Note: the PDK is modified. The flow below ran on IHP SG13G2 with a modified .lib file, in which the cells' delays, pin capacitances and power were randomly rescaled. The results are therefore not those of the original IHP SG13G2. The other PDK files (.lef, .gds, wire RC) are unchanged.

`config.mk`:
```
export PLATFORM = ihp-sg13g2
export DESIGN_NAME = wf_zoom_ctrl
export DESIGN_NICKNAME = d
export VERILOG_FILES = /design/src/rtl/wf_zoom_ctrl.sv
export SDC_FILE = /design/constraint.sdc
export NUM_CORES = 1
export LEC_CHECK = 0
export ABC_CLOCK_PERIOD_IN_PS = 3500
export BUFFER_PORTS_ARGS = -buffer_cell sg13g2_buf_2
export CAP_MARGIN = 10
export CORE_ASPECT_RATIO = 0.7
export CORE_MARGIN = 35
export CORE_UTILIZATION = 55
export DETAILED_ROUTE_END_ITERATION = 10
export LIB_FILES = /design/modified/sg13g2_stdcell_typ_1p20V_25C.lib
export PLACE_DENSITY = 0.71
export SLEW_MARGIN = 20
export SYNTH_ARGS = -nofsm -noshare
export SYNTH_HDL_FRONTEND = slang
export SYNTH_SLANG_ARGS = --single-unit
```
`constraint.sdc`:
```
create_clock -name clk -period 3.5 [get_ports clk]
set_input_delay 0.175 -clock clk [delete_from_list [all_inputs] [get_ports clk]]
set_output_delay 0.175 -clock clk [all_outputs]
set_load 0.02 [all_outputs]
```
`src/rtl/wf_zoom_ctrl.sv`:
```
// Waveform-window zoom controller: edge-detected buttons select a zoom stage,
// and the displayed window bounds slew toward that stage's target once per frame.
module wf_zoom_ctrl #(
  parameter int unsigned NUM_STAGES = 6,
  parameter int unsigned DEF_SX     = 380,
  parameter int unsigned DEF_EX     = 640,
  parameter int unsigned DEF_SY     = 92,
  parameter int unsigned DEF_EY     = 452,
  parameter int unsigned MAX_SX     = 88,
  parameter int unsigned MAX_EX     = 888,
  parameter int unsigned MAX_SY     = 30,
  parameter int unsigned MAX_EY     = 512,
  parameter int unsigned STEP_X     = 20,
  parameter int unsigned STEP_Y     = 12,
  parameter int unsigned SLEW       = 4,
  parameter int unsigned STAGE_W    = 3
) (
  input  logic               clk,
  input  logic               rst,
  input  logic               btn_up,
  input  logic               btn_tog,
  input  logic               btn_dn,
  input  logic               frame_tick,
  output logic [10:0]        start_x,
  output logic [10:0]        end_x,
  output logic [9:0]         start_y,
  output logic [9:0]         end_y,
  output logic [STAGE_W-1:0] stage,
  output logic               busy
);

  localparam logic [STAGE_W-1:0] TOP = STAGE_W'(NUM_STAGES - 1);

  logic               up_q, tog_q, dn_q;
  logic               up_prev, tog_prev, dn_prev;
  logic               ev_up, ev_tog, ev_dn;
  logic [STAGE_W-1:0] stage_q, stage_nxt;
  logic [11:0]        kx, ky;
  logic [10:0]        tsx, tex, tgt_sx, tgt_ex, cur_sx, cur_ex, nsx, nex;
  logic [9:0]         tsy, tey, tgt_sy, tgt_ey, cur_sy, cur_ey, nsy, ney;

  // Move cur toward tgt by at most SLEW without overshooting.
  function automatic logic [11:0] slew_step(input logic [11:0] cur, input logic [11:0] tgt);
    logic [11:0] d;
    if (tgt > cur) begin
      d = tgt - cur;
      slew_step = (d > 12'(SLEW)) ? cur + 12'(SLEW) : tgt;
    end else begin
      d = cur - tgt;
      slew_step = (d > 12'(SLEW)) ? cur - 12'(SLEW) : tgt;
    end
  endfunction

  // Buttons pass through a sampling register first, so a rise sampled at edge N
  // acts on the stage at edge N+1.
  assign ev_up  = up_q  & ~up_prev;
  assign ev_tog = tog_q & ~tog_prev;
  assign ev_dn  = dn_q  & ~dn_prev;

  always_comb begin
    stage_nxt = stage_q;
    case ({ev_up, ev_tog, ev_dn})
      3'b100:  stage_nxt = (stage_q == TOP) ? '0 : stage_q + 1'b1;
      3'b010:  stage_nxt = (stage_q == '0) ? TOP : '0;
      3'b001:  if (stage_q != '0) stage_nxt = stage_q - 1'b1;
      default: stage_nxt = stage_q;
    endcase
  end

  always_comb begin
    kx = 12'(stage_nxt) * 12'(STEP_X);
    ky = 12'(stage_nxt) * 12'(STEP_Y);
    if (stage_nxt == '0) begin
      tsx = 11'(DEF_SX);
      tex = 11'(DEF_EX);
      tsy = 10'(DEF_SY);
      tey = 10'(DEF_EY);
    end else if (stage_nxt == TOP) begin
      tsx = 11'(MAX_SX);
      tex = 11'(MAX_EX);
      tsy = 10'(MAX_SY);
      tey = 10'(MAX_EY);
    end else begin
      tsx = 11'(12'(DEF_SX) - kx);
      tex = 11'(12'(DEF_EX) + kx);
      tsy = 10'(12'(DEF_SY) - ky);
      tey = 10'(12'(DEF_EY) + ky);
    end
  end

  always_comb begin
    nsx = 11'(slew_step({1'b0, cur_sx}, {1'b0, tgt_sx}));
    nex = 11'(slew_step({1'b0, cur_ex}, {1'b0, tgt_ex}));
    nsy = 10'(slew_step({2'b0, cur_sy}, {2'b0, tgt_sy}));
    ney = 10'(slew_step({2'b0, cur_ey}, {2'b0, tgt_ey}));
  end

  always_ff @(posedge clk) begin
    if (rst) begin
      up_q     <= 1'b1;
      tog_q    <= 1'b1;
      dn_q     <= 1'b1;
      up_prev  <= 1'b1;
      tog_prev <= 1'b1;
      dn_prev  <= 1'b1;
      stage_q  <= '0;
      tgt_sx   <= 11'(DEF_SX);
      tgt_ex   <= 11'(DEF_EX);
      tgt_sy   <= 10'(DEF_SY);
      tgt_ey   <= 10'(DEF_EY);
      cur_sx   <= 11'(DEF_SX);
      cur_ex   <= 11'(DEF_EX);
      cur_sy   <= 10'(DEF_SY);
      cur_ey   <= 10'(DEF_EY);
    end else begin
      up_q     <= btn_up;
      tog_q    <= btn_tog;
      dn_q     <= btn_dn;
      up_prev  <= up_q;
      tog_prev <= tog_q;
      dn_prev  <= dn_q;
      stage_q  <= stage_nxt;
      tgt_sx   <= tsx;
      tgt_ex   <= tex;
      tgt_sy   <= tsy;
      tgt_ey   <= tey;
      // Slewing reads the old registered target, so a coinciding tick uses it.
      if (SLEW == 0) begin
        cur_sx <= tgt_sx;
        cur_ex <= tgt_ex;
        cur_sy <= tgt_sy;
        cur_ey <= tgt_ey;
      end else if (frame_tick) begin
        cur_sx <= nsx;
        cur_ex <= nex;
        cur_sy <= nsy;
        cur_ey <= ney;
      end
    end
  end

  assign start_x = cur_sx;
  assign end_x   = cur_ex;
  assign start_y = cur_sy;
  assign end_y   = cur_ey;
  assign stage   = stage_q;
  assign busy    = (cur_sx != tgt_sx) | (cur_ex != tgt_ex) |
                   (cur_sy != tgt_sy) | (cur_ey != tgt_ey);

endmodule
```
`ihp-sg13g2_excerpts/config.mk`:
```
# From ihp-sg13g2/config.mk (excerpt)
# The design's config.mk overrides what is set with ?=.
export DONT_USE_CELLS += \
sg13g2_lgcp_1 \
sg13g2_sighold \
sg13g2_slgcp_1 \
sg13g2_dfrbp_2
export IO_PLACER_V ?= Metal2
export IO_PLACER_H ?= Metal3
export CORE_MARGIN ?= 17.5
export PLACE_DENSITY ?= 0.65
export MIN_ROUTING_LAYER    ?= Metal2
export MAX_ROUTING_LAYER    ?= Metal5
```
`ihp-sg13g2_excerpts/tech.lef`:
```
# From ihp-sg13g2/lef/sg13g2_tech.lef (excerpt)
LAYER Metal2
  TYPE ROUTING ;
  DIRECTION VERTICAL ;
  PITCH 0.48 ;
  WIDTH 0.20 ;
END Metal2
LAYER Metal3
  TYPE ROUTING ;
  DIRECTION HORIZONTAL ;
  PITCH 0.42 ;
  WIDTH 0.20 ;
END Metal3
LAYER Metal4
  TYPE ROUTING ;
  DIRECTION VERTICAL ;
  PITCH 0.48 ;
  WIDTH 0.20 ;
END Metal4
LAYER Metal5
  TYPE ROUTING ;
  DIRECTION HORIZONTAL ;
  PITCH 0.42 ;
  WIDTH 0.20 ;
END Metal5
# From ihp-sg13g2/lef/sg13g2_stdcell.lef (excerpt)
SITE CoreSite
  CLASS CORE ;
  SIZE 0.48 BY 3.78 ;
END CoreSite
```
`ihp-sg13g2_excerpts/setRC.tcl`:
```
# From ihp-sg13g2/setRC.tcl (excerpt)
# kohm/um and pF/um, for estimates until the routed wires are extracted.
set_layer_rc -layer Metal2 -resistance 2.53519E-03 -capacitance 1.69121E-04
set_layer_rc -layer Metal3 -resistance 1.54329E-03 -capacitance 1.82832E-04
set_layer_rc -layer Metal4 -resistance 6.31424E-04 -capacitance 1.66454E-04
set_layer_rc -layer Metal5 -resistance 6.84051E-04 -capacitance 8.57431E-05
set_wire_rc -signal -resistance 2.07259E-03 -capacitance 1.73072E-04
set_wire_rc -clock -resistance 2.48603E-03 -capacitance 1.44812E-04
```
`ihp-sg13g2_excerpts/modified/cells.lib`:
```
/* modified .lib (not the original values) */
/* An excerpt, not the whole library; the values are the modified ones that the flow read. It holds,
   for a selection of cell families, the type with the most total area after synthesis of run 1. It
   also covers part of the worst setup path after layout of run 1. Delay tables are given for some
   arcs of that path, cut to the rows and columns near its slews and loads. Where several tables fit
   an arc's edges, the slowest sets its delay; tables that set no delay on this path are left out.
   Further tables are examples, with their first few index points only. Everything else is left out.
   */
/* /design/modified/sg13g2_stdcell_typ_1p20V_25C.lib (modified) */
library (sg13g2_stdcell_typ_1p20V_25C) {
  delay_model : table_lookup;
  capacitive_load_unit (1,pf);
  leakage_power_unit : "1pW";
  time_unit : "1ns";
  voltage_unit : "1V";
  nom_voltage : 1.2;
  power_lut_template (POWER_7x7ds1) {
    variable_1 : input_transition_time;
    variable_2 : total_output_net_capacitance;
  }
  lu_table_template (TIMING_DELAY_7x7ds1) {
    variable_1 : input_net_transition;
    variable_2 : total_output_net_capacitance;
  }
  power_lut_template (passive_POWER_7x1ds1) {
    variable_1 : input_transition_time;
  }
  cell (sg13g2_a221oi_1) {
    area : 14.5152;
    cell_leakage_power : 82.0851;
    pin (Y) {
      direction : "output";
      function : "!((A1*A2)+(B1*B2)+C1)";
      timing () {
        related_pin : "B2";
        timing_sense : negative_unate;
        timing_type : combinational;
        when : "(A1 * !A2 * B1 * !C1)";
        cell_rise (TIMING_DELAY_7x7ds1) {
          index_1 ("0.0186, 0.0966");
          index_2 ("0.001, 0.0234");
          values ( \
            "0.129877, 0.371349", \
            "0.164883, 0.408484" \
          );
        }
      }
    }
    pin (A1) {
      direction : "input";
      capacitance : 0.00311488;
    }
    pin (A2) {
      direction : "input";
      capacitance : 0.00315259;
    }
    pin (B1) {
      direction : "input";
      capacitance : 0.00307076;
    }
    pin (B2) {
      direction : "input";
      capacitance : 0.00317162;
    }
    pin (C1) {
      direction : "input";
      capacitance : 0.0029987;
    }
  }
  cell (sg13g2_and2_1) {
    area : 9.072;
    cell_leakage_power : 96.327;
    pin (X) {
      direction : "output";
      function : "(A*B)";
      timing () {
        related_pin : "B";
        timing_sense : positive_unate;
        timing_type : combinational;
        cell_rise (TIMING_DELAY_7x7ds1) {
          index_1 ("0.174, 0.3294");
          index_2 ("0.001, 0.0234");
          values ( \
            "0.159718, 0.251797", \
            "0.199243, 0.294603" \
          );
        }
      }
    }
    pin (A) {
      direction : "input";
      capacitance : 0.00244086;
    }
    pin (B) {
      direction : "input";
      capacitance : 0.00243468;
    }
  }
  cell (sg13g2_buf_1) {
    area : 7.2576;
    cell_leakage_power : 66.1902;
    pin (X) {
      direction : "output";
      function : "A";
      timing () {
        related_pin : "A";
        timing_sense : positive_unate;
        timing_type : combinational;
        cell_rise (TIMING_DELAY_7x7ds1) {
          index_1 ("0.0186, 0.0966, 0.174");
          index_2 ("0.001, 0.0234, 0.039");
          values ( \
            "0.0347906, 0.0807205, 0.111224", \
            "0.058082, 0.10446, 0.135012", \
            "0.0726516, 0.119545, 0.15004" \
          );
        }
      }
    }
    pin (A) {
      direction : "input";
      capacitance : 0.00187861;
    }
  }
  cell (sg13g2_dfrbpq_1) {
    area : 48.9888;
    cell_leakage_power : 224.627;
    pin (Q) {
      direction : "output";
      function : "IQ";
      timing () {
        related_pin : "CLK";
        timing_sense : non_unate;
        timing_type : rising_edge;
        cell_fall (TIMING_DELAY_7x7ds1) {
          index_1 ("0.0186, 0.0966, 0.174");
          index_2 ("0.001, 0.0234");
          values ( \
            "0.145028, 0.196571", \
            "0.18038, 0.232042", \
            "0.204146, 0.255781" \
          );
        }
      }
    }
    pin (CLK) {
      direction : "input";
      capacitance : 0.00310204;
      internal_power () {
        rise_power (passive_POWER_7x1ds1) {
          index_1 ("0.0186, 0.0966, 0.174");
          values ( \
            "0.0143608, 0.0138587, 0.013893" \
          );
        }
      }
    }
    pin (D) {
      direction : "input";
      capacitance : 0.00158997;
    }
    pin (RESET_B) {
      direction : "input";
      capacitance : 0.00569706;
    }
    ff (IQ,IQN) {
      clear : "RESET_B'";
      clocked_on : "CLK";
      next_state : "D";
    }
  }
  cell (sg13g2_inv_1) {
    area : 5.4432;
    cell_leakage_power : 28.9815;
    pin (Y) {
      direction : "output";
      function : "!(A)";
      timing () {
        related_pin : "A";
        timing_sense : negative_unate;
        timing_type : combinational;
        cell_rise (TIMING_DELAY_7x7ds1) {
          index_1 ("0.0186, 0.0966");
          index_2 ("0.001, 0.0234");
          values ( \
            "0.0189195, 0.0781051", \
            "0.0366467, 0.117189" \
          );
        }
      }
    }
    pin (A) {
      direction : "input";
      capacitance : 0.00249468;
    }
  }
  cell (sg13g2_mux2_1) {
    area : 18.144;
    cell_leakage_power : 169.974;
    pin (X) {
      direction : "output";
      function : "(!S*A0)+(S*A1)";
    }
    pin (A0) {
      direction : "input";
      capacitance : 0.00261372;
    }
    pin (A1) {
      direction : "input";
      capacitance : 0.00271153;
    }
    pin (S) {
      direction : "input";
      capacitance : 0.00474729;
    }
  }
  cell (sg13g2_mux2_2) {
    area : 19.9584;
    pin (X) {
      direction : "output";
      function : "(!S*A0)+(S*A1)";
      timing () {
        related_pin : "S";
        timing_sense : negative_unate;
        timing_type : combinational;
        when : "(A0 * !A1)";
        cell_fall (TIMING_DELAY_7x7ds1) {
          index_1 ("0.3294, 0.6408");
          index_2 ("0.001, 0.0468");
          values ( \
            "0.299225, 0.395126", \
            "0.353788, 0.449509" \
          );
        }
      }
    }
    pin (A0) {
      direction : "input";
      capacitance : 0.00260576;
    }
    pin (A1) {
      direction : "input";
      capacitance : 0.00270275;
    }
    pin (S) {
      direction : "input";
      capacitance : 0.00473965;
    }
  }
  cell (sg13g2_nand2_1) {
    area : 7.2576;
    cell_leakage_power : 34.9356;
    pin (Y) {
      direction : "output";
      function : "!(A*B)";
      timing () {
        related_pin : "A";
        timing_sense : negative_unate;
        timing_type : combinational;
        cell_rise (TIMING_DELAY_7x7ds1) {
          index_1 ("0.0186, 0.0966");
          index_2 ("0.001, 0.0234, 0.039");
          values ( \
            "0.016357, 0.0625394, 0.0936691", \
            "0.031468, 0.0932494, 0.12549" \
          );
        }
      }
    }
    pin (A) {
      direction : "input";
      capacitance : 0.00251076;
    }
    pin (B) {
      direction : "input";
      capacitance : 0.00259096;
    }
  }
  cell (sg13g2_nor2_1) {
    area : 7.2576;
    cell_leakage_power : 64.6803;
    pin (Y) {
      direction : "output";
      function : "!(A+B)";
      internal_power () {
        related_pin : "B";
        rise_power (POWER_7x7ds1) {
          index_1 ("0.0186, 0.0966");
          index_2 ("0.001, 0.0234, 0.039");
          values ( \
            "0.00212556, 0.00252312, 0.00252551", \
            "0.00204618, 0.0022821, 0.0023159" \
          );
        }
      }
    }
    pin (A) {
      direction : "input";
      capacitance : 0.00258458;
    }
    pin (B) {
      direction : "input";
      capacitance : 0.0024812;
    }
  }
  cell (sg13g2_nor2b_2) {
    area : 12.7008;
    pin (Y) {
      direction : "output";
      function : "!(A+!B_N)";
      timing () {
        related_pin : "B_N";
        timing_sense : positive_unate;
        timing_type : combinational;
        cell_fall (TIMING_DELAY_7x7ds1) {
          index_1 ("0.0186, 0.0966, 0.174");
          index_2 ("0.001, 0.0468");
          values ( \
            "0.0476337, 0.0882484", \
            "0.0726512, 0.11398", \
            "0.0894078, 0.131685" \
          );
        }
      }
    }
    pin (A) {
      direction : "input";
      capacitance : 0.0048209;
    }
    pin (B_N) {
      direction : "input";
      capacitance : 0.0022784;
    }
  }
  cell (sg13g2_nor3_1) {
    area : 9.072;
    pin (Y) {
      direction : "output";
      function : "!(A+B+C)";
      timing () {
        related_pin : "C";
        timing_sense : negative_unate;
        timing_type : combinational;
        cell_fall (TIMING_DELAY_7x7ds1) {
          index_1 ("0.174, 0.3294, 0.6408, 1.263");
          index_2 ("0.001, 0.0234");
          values ( \
            "0.040671, 0.104575", \
            "0.0511348, 0.139332", \
            "0.0640048, 0.189832", \
            "0.0773731, 0.258031" \
          );
        }
      }
    }
    pin (A) {
      direction : "input";
      capacitance : 0.00255933;
    }
    pin (B) {
      direction : "input";
      capacitance : 0.00256892;
    }
    pin (C) {
      direction : "input";
      capacitance : 0.00246395;
    }
  }
  cell (sg13g2_o21ai_1) {
    area : 9.072;
    cell_leakage_power : 78.5168;
    pin (Y) {
      direction : "output";
      function : "!((A1+A2)*B1)";
      timing () {
        related_pin : "A2";
        timing_sense : negative_unate;
        timing_type : combinational;
        cell_fall (TIMING_DELAY_7x7ds1) {
          index_1 ("0.0186, 0.0966, 0.174");
          index_2 ("0.001, 0.0234");
          values ( \
            "0.0361766, 0.122979", \
            "0.0575604, 0.155242", \
            "0.0692496, 0.18184" \
          );
        }
      }
      internal_power () {
        related_pin : "B1";
        rise_power (POWER_7x7ds1) {
          index_1 ("0.0186, 0.0966");
          index_2 ("0.001, 0.0234, 0.039");
          values ( \
            "0.00119104, 0.00155222, 0.00154686", \
            "0.00108318, 0.00138622, 0.00141363" \
          );
        }
      }
    }
    pin (A1) {
      direction : "input";
      capacitance : 0.00360756;
    }
    pin (A2) {
      direction : "input";
      capacitance : 0.00357444;
    }
    pin (B1) {
      direction : "input";
      capacitance : 0.0034343;
    }
  }
  cell (sg13g2_or2_1) {
    area : 9.072;
    cell_leakage_power : 71.2349;
    pin (X) {
      direction : "output";
      function : "(A+B)";
      timing () {
        related_pin : "A";
        timing_sense : positive_unate;
        timing_type : combinational;
        cell_rise (TIMING_DELAY_7x7ds1) {
          index_1 ("0.0186, 0.0966");
          index_2 ("0.001, 0.0234");
          values ( \
            "0.0501664, 0.108883", \
            "0.0832421, 0.142425" \
          );
        }
      }
    }
    pin (A) {
      direction : "input";
      capacitance : 0.00261688;
    }
    pin (B) {
      direction : "input";
      capacitance : 0.00243495;
    }
  }
  cell (sg13g2_tiehi) {
    area : 7.2576;
    cell_leakage_power : 29.6137;
    pin (L_HI) {
      direction : "output";
      function : "1";
    }
  }
  cell (sg13g2_xnor2_1) {
    area : 14.5152;
    cell_leakage_power : 144.128;
    pin (Y) {
      direction : "output";
      function : "!(A^B)";
      timing () {
        related_pin : "A";
        timing_sense : non_unate;
        timing_type : combinational;
        cell_rise (TIMING_DELAY_7x7ds1) {
          index_1 ("0.0186, 0.0966");
          index_2 ("0.001, 0.0234, 0.039");
          values ( \
            "0.041341, 0.141675, 0.210024", \
            "0.0622727, 0.166123, 0.234748" \
          );
        }
      }
    }
    pin (A) {
      direction : "input";
      capacitance : 0.00601532;
    }
    pin (B) {
      direction : "input";
      capacitance : 0.00544449;
    }
  }
}
```
The following results are with the modified .lib, not the original.
# Word level (Yosys, flattened, before mapping)
# Cells that the tools add are included.
dict set report totals {
  regBits 90
  output_inout_bits 46
  word_cells 98
}
dict set report classes {
  addsub 22
  mul 2
  order_cmp 12
  n_eq_ne 9
  muxes 20
  bitwise 9
  reduce_logical 5
}
# operator n
set op_table {}
lappend op_table {{$gt A12 B3 Y1 const B} 8}
lappend op_table {{$mux W10} 7}
lappend op_table {{$mux W11} 6}
lappend op_table {{$sub A11 B11 Y12} 4}
lappend op_table {{$sub A10 B10 Y11} 4}
lappend op_table {{$add A11 B3 Y11 const B} 2}
lappend op_table {{$gt A11 B11 Y1} 2}
lappend op_table {{$ne A11 B11 Y1} 2}
lappend op_table {{$sub A11 B3 Y11 const B} 2}
lappend op_table {{$add A10 B3 Y10 const B} 2}
lappend op_table {{$gt A10 B10 Y1} 2}
lappend op_table {{$ne A10 B10 Y1} 2}
lappend op_table {{$sub A10 B3 Y10 const B} 2}
lappend op_table {{$mux W9} 2}
lappend op_table {{$add A10 B8 Y11 const A} 1}
lappend op_table {{$add A9 B7 Y10 const A} 1}
lappend op_table {{$sub A9 B8 Y10 const A} 1}
lappend op_table {{$eq A3 B3 Y1 const B} 3}
lappend op_table {{$mux W3} 3}
lappend op_table {{$pmux W3 S3} 1}
lappend op_table {{$sub A7 B7 Y8 const A} 1}
lappend op_table {{$mux W7} 1}
lappend op_table {{$logic_not A3 Y1} 2}
lappend op_table {{$mul A3 B3 Y6 const B} 1}
lappend op_table {{other kinds (11)} 17}

# Longest topological paths before layout
# Gate-level depths: netlist of run 1.
dict set report depth {
  ltp_word 7
  ltp_mapped 14
  ltp_nobuf 11
}

# Least setup slack after synthesis of run 1
# Ideal clock, no wire load.
dict set report synth_path {
  kind {reg2reg}
  startpoint {reg cur_sy[1], in the netlist start_y[1]}
  endpoint {reg cur_sy[4], in the netlist start_y[4]}
  arrival_ns 1.603
  slack_ns 1.783
  stages_incl_launch_ff 12
  n_path_buf 1
  synth_period_minus_slack_ns 1.717
  path_cell_list {dfrbpq_1 > nand2b_2 > a221oi_1 > nor3_1 > or3_1 > o21ai_1 > a21oi_2 > a21o_1 > buf_4 > a221oi_1 > a21oi_1 > a21o_1}
}
dict set report synth_between {
  elab_chain_len 4
  elab_cells_between_ends 10
}
# item line_no
set synth_lines {}
lappend synth_lines {{start: declaration} 40} ;# logic [9:0] tsy, tey, tgt_sy, tgt_ey, cur_sy, cur_ey, nsy, ney;
lappend synth_lines {{start signal: assignment} 113} ;# cur_sy <= 10'(DEF_SY);
lappend synth_lines {{start signal: assignment} 131} ;# cur_sy <= tgt_sy;
lappend synth_lines {{start signal: assignment} 136} ;# cur_sy <= nsy;
lappend synth_lines {{$sub A10 B10 Y11, on equally long branches} {49, 46}}
lappend synth_lines {{$gt A12 B3 Y1, on equally long branches} {50, 47}}
lappend synth_lines {{$mux W10, on equally long branches} {50, 47}}
lappend synth_lines {{$mux W10 (*)} 45} ;# if (tgt > cur) begin
# Mark *: on every way between the ends. The rest lies on a longest branch, timed or not.
# A chain may end at the register's enable or synchronous reset.

# Worst setup path after layout of run 1
dict set report layout_path {
  startpoint {reg tgt_ex[2]}
  endpoint {reg cur_ex[4], in the netlist end_x[4]}
}
dict set report layout_between {
  elab_chain_len 4
  elab_cells_between_ends 8
}
# item line_no
set layout_lines {}
lappend layout_lines {{start: declaration} 39} ;# logic [10:0] tsx, tex, tgt_sx, tgt_ex, cur_sx, cur_ex, nsx, nex;
lappend layout_lines {{start signal: assignment} 108} ;# tgt_ex <= 11'(DEF_EX);
lappend layout_lines {{start signal: assignment} 124} ;# tgt_ex <= tex;
lappend layout_lines {{$sub A11 B11 Y12, on equally long branches} {49, 46}}
lappend layout_lines {{$gt A12 B3 Y1, on equally long branches} {50, 47}}
lappend layout_lines {{$mux W11, on equally long branches} {50, 47}}
lappend layout_lines {{$mux W11 (*)} 45}
lappend layout_lines {{end signal: assignment} 112} ;# cur_ex <= 11'(DEF_EX);
lappend layout_lines {{end signal: assignment} 130} ;# cur_ex <= tgt_ex;
lappend layout_lines {{end signal: assignment} 135} ;# cur_ex <= nex;
lappend layout_lines {{end: declaration} 39}
# Marks and branches as above.

# The excerpt's cells in the synthesized netlist of run 1
# cell n area_um2
set synth_cells_by_type {}
lappend synth_cells_by_type {dfrbpq_1 68 3331.2}
lappend synth_cells_by_type {o21ai_1 84 762.0}
lappend synth_cells_by_type {nor2_1 87 631.4}
lappend synth_cells_by_type {a221oi_1 39 566.1}
lappend synth_cells_by_type {nand2_1 69 500.8}
lappend synth_cells_by_type {buf_1 60 435.5}
lappend synth_cells_by_type {xnor2_1 29 420.9}
lappend synth_cells_by_type {mux2_1 23 417.3}
lappend synth_cells_by_type {nor3_1 41 372.0}
lappend synth_cells_by_type {inv_1 44 239.5}
lappend synth_cells_by_type {and2_1 23 208.7}
lappend synth_cells_by_type {or2_1 21 190.5}
lappend synth_cells_by_type {nor2b_2 6 76.2}
lappend synth_cells_by_type {mux2_2 2 39.9}
lappend synth_cells_by_type {tiehi 1 7.3}
lappend synth_cells_by_type {{types not in the excerpt (32)} 305 3488.7}
lappend synth_cells_by_type {{all cells} 902 11688.0}

# Worst setup path after layout of run 1, arc by arc
# Loads are pin plus wire capacitance. Wire resistance can move a delay away from a plain table lookup.
dict set report layout_launch {
  kind {reg2reg}
  launch_clk_at_ns 0.1784
}
# cell arc edge_in_out input_wire_delay_ns in_slew_ns fanout load_pF arc_delay_ns out_arrival_ns
set layout_path_arcs {}
lappend layout_path_arcs {dfrbpq_1 {CLK -> Q} {rise -> fall} 0.0000 0.0171 4 0.0175 0.1821 0.3605}
lappend layout_path_arcs {nor2b_2 {B_N -> Y} {fall -> fall} 0.0001 0.0578 6 0.0319 0.0874 0.4481}
lappend layout_path_arcs {a221oi_1 {B2 -> Y} {fall -> rise} 0.0009 0.0454 4 0.0216 0.3642 0.8132}
lappend layout_path_arcs {nor3_1 {C -> Y} {rise -> fall} 0.0005 0.3920 2 0.0100 0.0924 0.9060}
lappend layout_path_arcs {o21ai_1 {A2 -> Y} {fall -> rise} 0.0001 0.0693 4 0.0184 0.1870 1.0931}
lappend layout_path_arcs {and2_1 {B -> X} {rise -> rise} 0.0002 0.1964 2 0.0098 0.2015 1.2948}
lappend layout_path_arcs {a221oi_1 {B2 -> Y} {rise -> fall} 0.0001 0.0704 2 0.0090 0.1274 1.4223}
lappend layout_path_arcs {nor3_1 {B -> Y} {fall -> rise} 0.0001 0.1239 8 0.0416 0.3179 1.7403}
lappend layout_path_arcs {mux2_2 {S -> X} {rise -> fall} 0.0007 0.3651 2 0.0118 0.3281 2.0691}
lappend layout_path_arcs {a21oi_2 {A1 -> Y} {fall -> rise} 0.0001 0.0607 1 0.0076 0.0919 2.1612}
lappend layout_path_arcs {o21ai_1 {A2 -> Y} {rise -> fall} 0.0001 0.0752 1 0.0026 0.0584 2.2197}
dict set report layout_path_end {
  arrival_ns 2.2197
  t_required_ns 3.5680
  slack_ns 1.3483
}

The following results are with the modified .lib, not the original.
==> results.md, run 1 <==
* IO Pins at 52
* Total gr overflow at 0
* Worst-Skew Late Latency at 0.18 ns
* Setup Crit Path Kind: flop to flop
* Slew HR at 0.840
* Post CTS Setup Buffer Count at 0
* Number of synthesized register bits at 68
* Fmax at 465 MHz
* Netlist cell types at 47
* Mean routed wirelength per cell at 26.3 um
* Power per Cell Area at 359 nW/um2
* Share of layout cells above drive strength 1 at 0.111
* Max-fanout violation count at 1
* Critical Path RT at 3.57 ns
* Most frequent cells in the layout: 87 x nor2_1, 84 x o21ai_1, 69 x nand2_1
* Die W at 244 um
* P&R area growth vs syn at 10.1%
* Yosys warnings at 1
* Buf/Inv on CP at 0
* Clock power share at 0.228
* Sink Count at 68
* Input/output buffers at 44
* Final Core Density at 0.632
* Vias per inst at 6.57
* CTS tree: built
* GR Util Metal2 at 0.175
* Ant. Diodes at 0
* Main synth FF type: dfrbpq_1
* Vias in the first global route at 6456
* Data arrival, critical path at 2.22 ns
* Slowest-stage cell, CP: a221oi_1
* H-tree Lvls at 4
* R2r setup slk at 1.35 ns
* Worst VDD drop at 6.90 mV
* Fin crit period at 2.15 ns
* Leak at 285 nW
* P_int at 3.03 mW
* Grt Metal4 use at 0.000277
* RSZ-0062 raised after global routing: false
* Core region area at 20400 um2
* Hold Slack at 0.133 ns
* # resized after CTS at 0
* Remaining antenna violation count after routing at 0
* Worst-Margin Slew at 0.400 ns
* DRC violations left at 0
* Metal2 wire length at 12600 um
* Final setup margin at 1.35 ns
* Clock-pin slew on the worst setup and hold paths at 0.02 ns
* Clock buffer depth at 2
* Grt peak-use layer: Metal2
* Slew Viols, Final at 0
* Metal4 Wirelength at 1290 um
* HP Class: input pin to flop
* Nets@finish at 1001
* Element type at the critical path end: flop
* Max-Cap Viols at 0
* Die area at 46900 um2
* Setup TNS at 0 ns
* Share of power burned in registers at 0.358
* Initial Utilization at 0.574
* Netlist Area Pre-Place at 11700 um2
* Synthesized netlist cell count at 902
* Switch share at 0.343
* Post-CTS Hold Buffers at 0
* Final hold violations at 0
* Drt pass-1 iters at 4
* CTS Buf Count at 17
* P_sw at 1.59 mW
* Worst-path fanout max at 8
* Comb power frac at 0.414
* Largest net degree at the start of global routing at 17
* Vias post-DR at 6602
* Setup-failing EPs final at 0
* Post-Synthesis Mean Instance Area at 13.0 um2
* RD Place Congestion at 0.502
* # rows at 31
* Drt first-iter violations at 388
* Crit-path max cell delay at 0.36 ns
* Fraction of the cycle the final worst path needs at 0.615
* Crit path max-delay family: compound AO/OA/AOI/OAI gates
* Tap cell count at 0
* Hpwl dp at 21100 um
* First-pass GRT wire length at 41800 um
* Clock Tree Root: buf_8
* Die H at 192 um
* Clock skew at 0.00284 ns
* Total wire length at 26500 um
* GR Util Metal3 at 0.129
* GRT Util Overall at 0.0749
* Sequential-to-total area share from yosys stat at 0.285
* Failing checks: max-fanout violations
* Metal3 routed WL at 12600 um
* CP Cell Sequence: nor2b_2 -> a221oi_1 -> nor3_1 -> o21ai_1 -> and2_1 -> a221oi_1 -> nor3_1 -> mux2_2 -> a21oi_2 -> o21ai_1
* Commonest non-fill, non-tap cell in the layout: nor2_1
* Pre-CTS setup slack at 1.39 ns
* CP Launch Type: flop
* Status: finished with violations
* Initial antenna violation count at 0
-- metal layers --
metal | share of wire | vias to the layer above
Metal1 | - | 3275
Metal2 | 0.47 | 3021
Metal3 | 0.48 | 300
Metal4 | 0.049 | 6
Metal5 | 0.0011 | -
-- synthesized netlist by cell type (all sizes together), types with 8 or more instances --
cell / instances / share of area
buf: 92 / 0.088
nor2: 88 / 0.055
o21ai: 84 / 0.065
nand2: 70 / 0.044
a21oi: 69 / 0.057
dfrbpq: 68 / 0.29
inv: 55 / 0.029
nor3: 42 / 0.033
a221oi: 39 / 0.048
nand2b: 37 / 0.030
nor2b: 33 / 0.027
xnor2: 29 / 0.036
nand3: 28 / 0.022
mux2: 25 / 0.039
and2: 24 / 0.019
or2: 23 / 0.018
a21o: 19 / 0.021
nand4: 17 / 0.016
nor4: 12 / 0.013
a22oi: 10 / 0.0093
nand3b: 8 / 0.0087
or3: 8 / 0.0087
-- layout make-up --
type,instances,area [um2]
inverter,55,345
timing repair buffer,93,755
clock buffer,29,924
sequential,68,3330
fill,1086,7490
multi-input combinational,685,6970
tie,75,544
-- sequential cells by signal, indices dropped and copies added, names as in the netlist --
signal and count:
end_x 9, start_x 9, start_y 9, end_y 8, tgt_ex 7, tgt_sx 6
tgt_sy 6, tgt_ey 5, stage 3, dn_prev 1, dn_q 1, tog_prev 1
tog_q 1, up_prev 1, up_q 1
-- worst register-to-register path, stage delays in order (launching register included) --
cell and delay, ns:
dfrbpq_1 0.18, nor2b_2 0.09, a221oi_1 0.37, nor3_1 0.09, o21ai_1 0.19, and2_1 0.20, a221oi_1 0.13, nor3_1 0.32
mux2_2 0.33, a21oi_2 0.09, o21ai_1 0.06
-- logic make-up (layout without fill, tap and decap cells) --
logic type / count (synthesis) / in the layout / share of synthesized area
and+or+nand+nor: 402 / 402 / 0.308
DFF: 68 / 68 / 0.285
xor gates and xnor gates: 36 / 36 / 0.0447
muxes: 26 / 26 / 0.0424
buffers and inverters: 147 / 177 / 0.117
other: 2 / 75 / 0.00124
AOI/OAI and AO/OA: 221 / 221 / 0.201
-- worst paths after layout --
kind	start	end	depth (start not counted)
max	tgt_ex[2]$_SDFF_PP0_	end_x[4]$_SDFFE_PP0P_	10
min	btn_up	up_q$_SDFF_PP1_	2
max reg2reg	tgt_ex[2]$_SDFF_PP0_	end_x[4]$_SDFFE_PP0P_	10
min reg2reg	start_y[9]$_SDFFE_PP0P_	start_y[9]$_SDFFE_PP0P_	2
-- per-stage QoR --
stage / power [mW] / std cells / instance area [um2]
after floorplan: 3.19 / 975 / 12200
after global placement: 3.48 / 976 / 11900
after detailed placement: 3.53 / 976 / 11900
after CTS: 4.60 / 1005 / 12900
after global routing: 4.89 / 1005 / 12900
final: 4.62 / 1005 / 12900
-- power by group through the flow --
stage | Combinational (mW) | Sequential, mW | Clock, mW
3_5_place_dp | 1.87 | 1.66 | 0
6_report | 1.91 | 1.66 | 1.05
3_3_place_gp | 1.82 | 1.65 | 0
4_1_cts | 1.88 | 1.66 | 1.06
2_1_floorplan | 1.55 | 1.64 | 0
5_1_grt | 2.12 | 1.67 | 1.09
Power figures use the tool's default switching activity.
==> inputs of run 2 (changes only) <==
--- a/config.mk
+++ b/config.mk
@@ -5,7 +5,7 @@
 export SDC_FILE = /design/constraint.sdc
 export NUM_CORES = 1
 export LEC_CHECK = 0
-export ABC_CLOCK_PERIOD_IN_PS = 3500
+export ABC_CLOCK_PERIOD_IN_PS = 1900
 export BUFFER_PORTS_ARGS = -buffer_cell sg13g2_buf_2
 export CAP_MARGIN = 10
 export CORE_ASPECT_RATIO = 0.7
@@ -13,7 +13,7 @@
 export CORE_UTILIZATION = 55
 export DETAILED_ROUTE_END_ITERATION = 10
 export LIB_FILES = /design/modified/sg13g2_stdcell_typ_1p20V_25C.lib
-export PLACE_DENSITY = 0.71
+export PLACE_DENSITY = 0.74
 export SLEW_MARGIN = 20
 export SYNTH_ARGS = -nofsm -noshare
 export SYNTH_HDL_FRONTEND = slang
==> constraint.sdc (replaced) <==
create_clock -name clk -period 1.9 [get_ports clk]
set_input_delay 0.095 -clock clk [delete_from_list [all_inputs] [get_ports clk]]
set_output_delay 0.095 -clock clk [all_outputs]
set_load 0.02 [all_outputs]
The following results are with the modified .lib, not the original.
==> results.md, run 2 (synthesized netlist as in run 1, its figures left out) <==
* CTS Buf Count at 17 (unchanged)
* Reg-to-reg endpoint: start_y[4]$_SDFFE_PP1P_ (was end_x[4]$_SDFFE_PP0P_)
* WHS Path Cells at 2 (unchanged)
* DRC violations left at 0 (unchanged)
* Drt pass-1 iters at 5 (was 4)
* Setup TNS at 0 ns (unchanged)
* GR Util Metal2 at 0.155 (was 0.175)
* Total wire length at 25500 um (was 26500 um)
* Status: finished with violations (unchanged)
* Worst R2R Start: start_y[1]$_SDFFE_PP0P_ (was tgt_ex[2]$_SDFF_PP0_)
* Leak at 275 nW (was 285 nW)
* Critical Path RT at 1.97 ns (was 3.57 ns)
* Die H at 192 um (unchanged)
* Mean routed wirelength per cell at 24.1 um (was 26.3 um)
* Initial antenna violation count at 0 (unchanged)
* Pre-CTS setup slack at 0.0742 ns (was 1.39 ns)
* Hold endpoint: tog_q$_SDFF_PP1_ (was up_q$_SDFF_PP1_)
* Initial Utilization at 0.574 (unchanged)
* IO Pins at 52 (unchanged)
* R2r setup slk at 0.08 ns (was 1.35 ns)
* Slew Viols, Final at 0 (unchanged)
* Final hold violations at 0 (unchanged)
* CP Launch Type: flop (unchanged)
* P&R area growth vs syn at 13.8% (was 10.1%)
* Clock-pin slew on the worst setup and hold paths at 0.02 ns (about the same)
* First-pass GRT wire length at 39700 um (was 41800 um)
* RD Place Congestion at 0.497 (was 0.502)
* Sink Count at 68 (unchanged)
* Element type at the critical path end: flop (unchanged)
* Clock Tree Root: buf_8 (unchanged)
* Commonest non-fill, non-tap cell in the layout: buf_1 (was nor2_1)
* Post-CTS Hold Buffers at 0 (unchanged)
* HP Class: input pin to flop (unchanged)
* CTS tree: built (unchanged)
* # rows at 31 (unchanged)
* Vias post-DR at 6642 (was 6602)
* Data arrival, critical path at 1.89 ns (was 2.22 ns)
* Total power at 8.68 mW (was 4.62 mW)
* Nets@finish at 1055 (was 1001)
* R2R cell count at 13 (was 10)
* GR Util Metal3 at 0.132 (was 0.129)
* Vias in the first global route at 6497 (was 6456)
* Die W at 244 um (unchanged)
* Vias per inst at 6.27 (was 6.57)
* Worst-Skew Late Latency at 0.18 ns (about the same)
* Share of layout cells above drive strength 1 at 0.115 (was 0.111)
* Grt peak-use layer: Metal2 (unchanged)
* Ant. Diodes at 0 (unchanged)
* Fill cells at 1071 (was 1086)
* H-tree Lvls at 4 (unchanged)
* Slew HR at 0.856 (was 0.840)
* Max-fanout violation count at 1 (unchanged)
* Hold Slack at 0.0506 ns (was 0.133 ns)
* Hpwl dp at 20300 um (was 21100 um)
* Largest net degree at the start of global routing at 17 (unchanged)
* Core region area at 20400 um2 (unchanged)
* Max-Cap Viols at 0 (unchanged)
* Worst VDD drop at 30.8 mV (was 6.90 mV)
* Worst Hold Launch: btn_tog (was btn_up)
* Remaining antenna violation count after routing at 0 (unchanged)
* Clock skew at 0.00819 ns (was 0.00284 ns)
* Die area at 46900 um2 (unchanged)
* Tap cell count at 0 (unchanged)
* Clock buffer depth at 2 (unchanged)
* GRT Util Overall at 0.0714 (was 0.0749)
* Most frequent cells in the layout: 100 x buf_1, 87 x nor2_1, 84 x o21ai_1 (was 87 x nor2_1, 84 x o21ai_1, 69 x nand2_1)
* Drt first-iter violations at 305 (was 388)
* Fraction of the cycle the final worst path needs at 0.956 (was 0.615)
* Final Core Density at 0.653 (was 0.632)
* Fmax at 551 MHz (was 465 MHz)
* Fin crit period at 1.82 ns (was 2.15 ns)
* Power per Cell Area at 653 nW/um2 (was 359 nW/um2)
* Failing checks: max-fanout violations (unchanged)
* Total gr overflow at 0 (unchanged)
* Final setup margin at 0.0843 ns (was 1.35 ns)
* Input/output buffers at 44 (unchanged)
* Worst-Margin Slew at 0.360 ns (was 0.400 ns)
* Setup Crit Path Kind: flop to flop (unchanged)
* Grt Metal4 use at 0 (was 0.000277)
* Worst-path fanout max at 6 (was 8)
* Setup-failing EPs final at 0 (unchanged)
-- run 2: cell types whose count changed in the layout (fill, tap and decap cells not counted) --
cell and delta:
a21o_1 -1, or3_2 +1, or3_1 -1, buf_2 +3, a21o_2 +1, nor3_2 +3
buf_1 +51, nor3_1 -3, and4_2 +1, and4_1 -1, dfrbpq_1 -1, dfrbpq_2 +1
-- run 2: layout make-up --
cell class	count	area (um2)	share of cell area
flip-flops and latches	68	3330	0.251
tie cells	75	544	0.0409
inverters	55	345	0.0259
clock buffers	29	924	0.0695
multi-input cells	685	7000	0.526
repair buffers	147	1150	0.0867
-- run 2: worst max path at each step --
| stage | startpoint | end | slack [ns] | depth (start not counted) |
|---|---|---|---|---|
| global route | start_y[1]$_SDFFE_PP0P_ | start_y[6]$_SDFFE_PP1P_ | -0.02 | 11 |
| global placement | tgt_sx[2]$_SDFF_PP1_ | end_y[6]$_SDFFE_PP1P_ | 0.06 | 10 |
| detailed placement | tgt_sy[3]$_SDFF_PP1_ | start_y[4]$_SDFFE_PP1P_ | 0.07 | 11 |
| CTS | end_x[7]$_SDFFE_PP1P_ | end_x[7]$_SDFFE_PP1P_ | 0.03 | 11 |
| finish | start_y[1]$_SDFFE_PP0P_ | start_y[4]$_SDFFE_PP1P_ | 0.08 | 13 |
| floorplan | start_y[1]$_SDFFE_PP0P_ | start_y[4]$_SDFFE_PP1P_ | 0.18 | 11 |
-- run 2: stage by stage --
stage / cell area [um2] / std cells
5_1_grt: 13300 / 1059
4_1_cts: 13200 / 1049
3_5_place_dp: 12300 / 1020
3_3_place_gp: 12300 / 1020
6_report: 13300 / 1059
2_1_floorplan: 12200 / 975
-- run 2: timing repair --
item                                    4_1_cts  5_1_grt
setup buffers                                 0       10
endpoints found under the setup margin        0       20
gates resized for setup                       0        7
-- run 2: layer usage --
metal | wire [um] | vias up
Metal5 | 0 | -
Metal2 | 11900 | 3058
Metal1 | - | 3384
Metal4 | 836 | 0
Metal3 | 12700 | 200
-- run 2: report_power, final --
part           internal [mW]  total, mW  switching (mW)
Combinational           1.49       3.75            2.25
Sequential              2.84       3.02           0.180
Clock                   1.40       1.91           0.510
Total                   5.73       8.68            2.94
-- run 2: critical path, stage by stage, from the launching register on --
cell and delay (ns):
dfrbpq_1 0.21, nor2b_2 0.12, a221oi_1 0.11, buf_2 0.08, nor3_1 0.08, a21o_1 0.13, a21oi_2 0.09, and4_2 0.16
a21o_2 0.20, a221oi_1 0.18, buf_1 0.08, buf_1 0.06, o21ai_1 0.04, a21o_1 0.15
==> inputs of run 3 (changes only) <==
--- a/config.mk
+++ b/config.mk
@@ -5,15 +5,16 @@
 export SDC_FILE = /design/constraint.sdc
 export NUM_CORES = 1
 export LEC_CHECK = 0
-export ABC_CLOCK_PERIOD_IN_PS = 1900
+export ABC_CLOCK_PERIOD_IN_PS = 1500
 export BUFFER_PORTS_ARGS = -buffer_cell sg13g2_buf_2
 export CAP_MARGIN = 10
 export CORE_ASPECT_RATIO = 0.7
 export CORE_MARGIN = 35
-export CORE_UTILIZATION = 55
+export CORE_UTILIZATION = 56
 export DETAILED_ROUTE_END_ITERATION = 10
 export LIB_FILES = /design/modified/sg13g2_stdcell_typ_1p20V_25C.lib
-export PLACE_DENSITY = 0.74
+export PLACE_DENSITY = 0.76
+export SKIP_CTS_REPAIR_TIMING = 1
 export SLEW_MARGIN = 20
 export SYNTH_ARGS = -nofsm -noshare
 export SYNTH_HDL_FRONTEND = slang
==> constraint.sdc (replaced) <==
create_clock -name clk -period 1.5 [get_ports clk]
set_input_delay 0.075 -clock clk [delete_from_list [all_inputs] [get_ports clk]]
set_output_delay 0.075 -clock clk [all_outputs]
set_load 0.02 [all_outputs]
The following results are with the modified .lib, not the original.
==> results.md, run 3 (synthesized netlist as in run 1, its figures left out) <==
* Most frequent cell on the critical path: a221oi_1
* Worst-Margin Slew at 0.248 ns (was 0.360 ns)
* Crit path max-delay family: compound AO/OA/AOI/OAI gates (unchanged)
* Nets@finish at 1309 (was 1055)
* CTS tree: built (unchanged)
* IO Pins at 52 (unchanged)
* Setup TNS at -4.88 ns (was 0 ns)
* Setup Crit Path Kind: flop to flop (unchanged)
* Status: finished with violations (unchanged)
* Sink Count at 68 (unchanged)
* CTS Buf Count at 17 (unchanged)
* Share of layout cells above drive strength 1 at 0.182 (was 0.115)
* CP Cell Sequence: nand2b_2 -> a221oi_1 -> buf_2 -> nor3_2 -> buf_1 -> nor4_2 -> or2_2 -> a21oi_2 -> a21o_2 -> a221oi_1 -> a21oi_1 -> a21o_1 (was nor2b_2 -> a221oi_1 -> buf_2 -> nor3_1 -> a21o_1 -> a21oi_2 -> and4_2 -> a21o_2 -> a221oi_1 -> buf_1 -> buf_1 -> o21ai_1 -> a21o_1)
* Power per Cell Area at 818 nW/um2 (was 653 nW/um2)
* Critical Path RT at 1.57 ns (was 1.97 ns)
* H-tree Lvls at 4 (unchanged)
* DRC violations left at 0 (unchanged)
* Input/output buffers at 44 (unchanged)
* # rows at 31 (unchanged)
* Fin crit period at 1.80 ns (was 1.82 ns)
* Element type at the critical path end: flop (unchanged)
* HP Class: input pin to flop (unchanged)
* RD Place Congestion at 0.489 (was 0.497)
* Initial antenna violation count at 0 (unchanged)
* Setup-failing EPs final at 31 (was 0)
* Largest net degree at the start of global routing at 17 (unchanged)
* Data arrival, critical path at 1.87 ns (was 1.89 ns)
* Mean routed wirelength per cell at 23.8 um (was 24.1 um)
* Leak at 217 nW (was 275 nW)
* Fraction of the cycle the final worst path needs at 1.20 (was 0.956)
* Drt pass-1 iters at 5 (unchanged)
* Comb power frac at 0.507 (was 0.432)
* Fill cells at 921 (was 1071)
* P_int at 8.29 mW (was 5.73 mW)
* Commonest non-fill, non-tap cell in the layout: buf_1 (unchanged)
* First-pass GRT wire length at 45800 um (was 39700 um)
* Drt first-iter violations at 494 (was 305)
* Clock skew at 0.00898 ns (was 0.00819 ns)
* Die W at 243 um (was 244 um)
* P_sw at 4.42 mW (was 2.94 mW)
* Vias per inst at 5.97 (was 6.27)
* Fmax at 554 MHz (was 551 MHz)
* Crit-path max cell delay at 0.28 ns (was 0.21 ns)
* Clock-pin slew on the worst setup and hold paths at 0.02 ns (about the same)
* Placed Area at 13900 um2 (was 12300 um2)
* Final setup margin at -0.304 ns (was 0.0843 ns)
* Design area at 15500 um2 (was 13300 um2)
* RSZ-0062 raised after global routing: true
* Total gr overflow at 0 (unchanged)
* FF/Latch Area at 3370 um2 (was 3330 um2)
* P&R area growth vs syn at 32.9% (was 13.8%)
* Total wire length at 31300 um (was 25500 um)
* Hpwl dp at 23300 um (was 20300 um)
* Worst-path fanout max at 4 (was 6)
* Share of power burned in registers at 0.297 (was 0.348)
* Hold Slack at 0.0323 ns (was 0.0506 ns)
* Die area at 46300 um2 (was 46900 um2)
* Die H at 191 um (was 192 um)
* Most frequent cells in the layout: 287 x buf_1, 114 x buf_2, 84 x o21ai_1, 84 x nor2_1, 68 x tiehi (was 100 x buf_1, 87 x nor2_1, 84 x o21ai_1)
* GRT Util Overall at 0.0823 (was 0.0714)
* Max-fanout violation count at 1 (unchanged)
* Worst-Skew Late Latency at 0.18 ns (about the same)
* Remaining antenna violation count after routing at 0 (unchanged)
* CP Launch Type: flop (unchanged)
* Multi-input gate area at 7160 um2 (was 7000 um2)
* Vias in the first global route at 7424 (was 6497)
* Failing checks: max-fanout violations, negative setup slack (was max-fanout violations)
* Tap cell count at 0 (unchanged)
* Final hold violations at 0 (unchanged)
* Clock power share at 0.196 (was 0.220)
* Clock Tree Root: buf_8 (unchanged)
* Clock buffer depth at 2 (unchanged)
* Buf/Inv on CP at 2 (was 3)
* Initial Utilization at 0.579 (was 0.574)
* Switch share at 0.348 (was 0.339)
* Slowest-stage cell, CP: a221oi_1 (was dfrbpq_1)
* Slew HR at 0.901 (was 0.856)
* Core region area at 20200 um2 (was 20400 um2)
* Vias post-DR at 7850 (was 6642)
* Slew Viols, Final at 0 (unchanged)
* Worst VDD drop at 11.8 mV (was 30.8 mV)
* Ant. Diodes at 0 (unchanged)
* Max-Cap Viols at 0 (unchanged)
## run 3: changes by cell type in the layout (fill, tap and decap cells not counted), moves of 11 or more
cell      previous run  this run
a21oi_1             61        50
buf_1              100       287
a21oi_2              8        19
dfrbpq_1            67        49
buf_2               47       114
dfrbpq_2             1        19
## run 3: final timing paths
check,slack [ns],from,to,cells after the start
worst min register to register,0.28,up_q$_SDFF_PP1_,up_prev$_SDFF_PP1_,1
worst min-delay path,0.03,btn_tog,tog_q$_SDFF_PP1_,2
worst max register to register,-0.30,start_y[1]$_SDFFE_PP0P_,start_y[4]$_SDFFE_PP1P_,12
worst max-delay path,-0.30,start_y[1]$_SDFFE_PP0P_,start_y[4]$_SDFFE_PP1P_,12
## run 3: metrics by stage
| stage | power, mW | instances | worst slack (ns) | util |
|---|---|---|---|---|
| detailed placement | 9.28 | 1230 | -0.225 | 0.688 |
| finish | 12.7 | 1316 | -0.304 | 0.769 |
| global route | 13.3 | 1316 | -0.387 | 0.769 |
| CTS | 11.8 | 1262 | -0.262 | 0.735 |
| floorplan | 7.50 | 975 | -0.142 | - |
| global placement | 9.16 | 1230 | -0.184 | 0.688 |
## run 3: final cells by class
type / count / area share
sequential: 68 / 0.217
multi-input combinational: 685 / 0.461
inverter: 55 / 0.0222
tie: 75 / 0.0351
clock buffer: 32 / 0.0609
timing repair buffer: 401 / 0.204
## run 3: power groups by stage
stage	Sequential [mW]	Clock (mW)	Combinational [mW]
global placement	3.77	0	5.39
finish	3.78	2.49	6.44
floorplan	3.85	0	3.65
global route	3.80	2.58	6.95
detailed placement	3.78	0	5.50
CTS	3.76	2.50	5.56
## run 3: routing by layer
metal / vias up / GRT usage / wire [um]
Metal1: 3896 / - / -
Metal2: 3601 / 0.186 / 15000
Metal3: 343 / 0.146 / 14500
Metal4: 10 / 0 / 1730
Metal5: - / 0 / 80
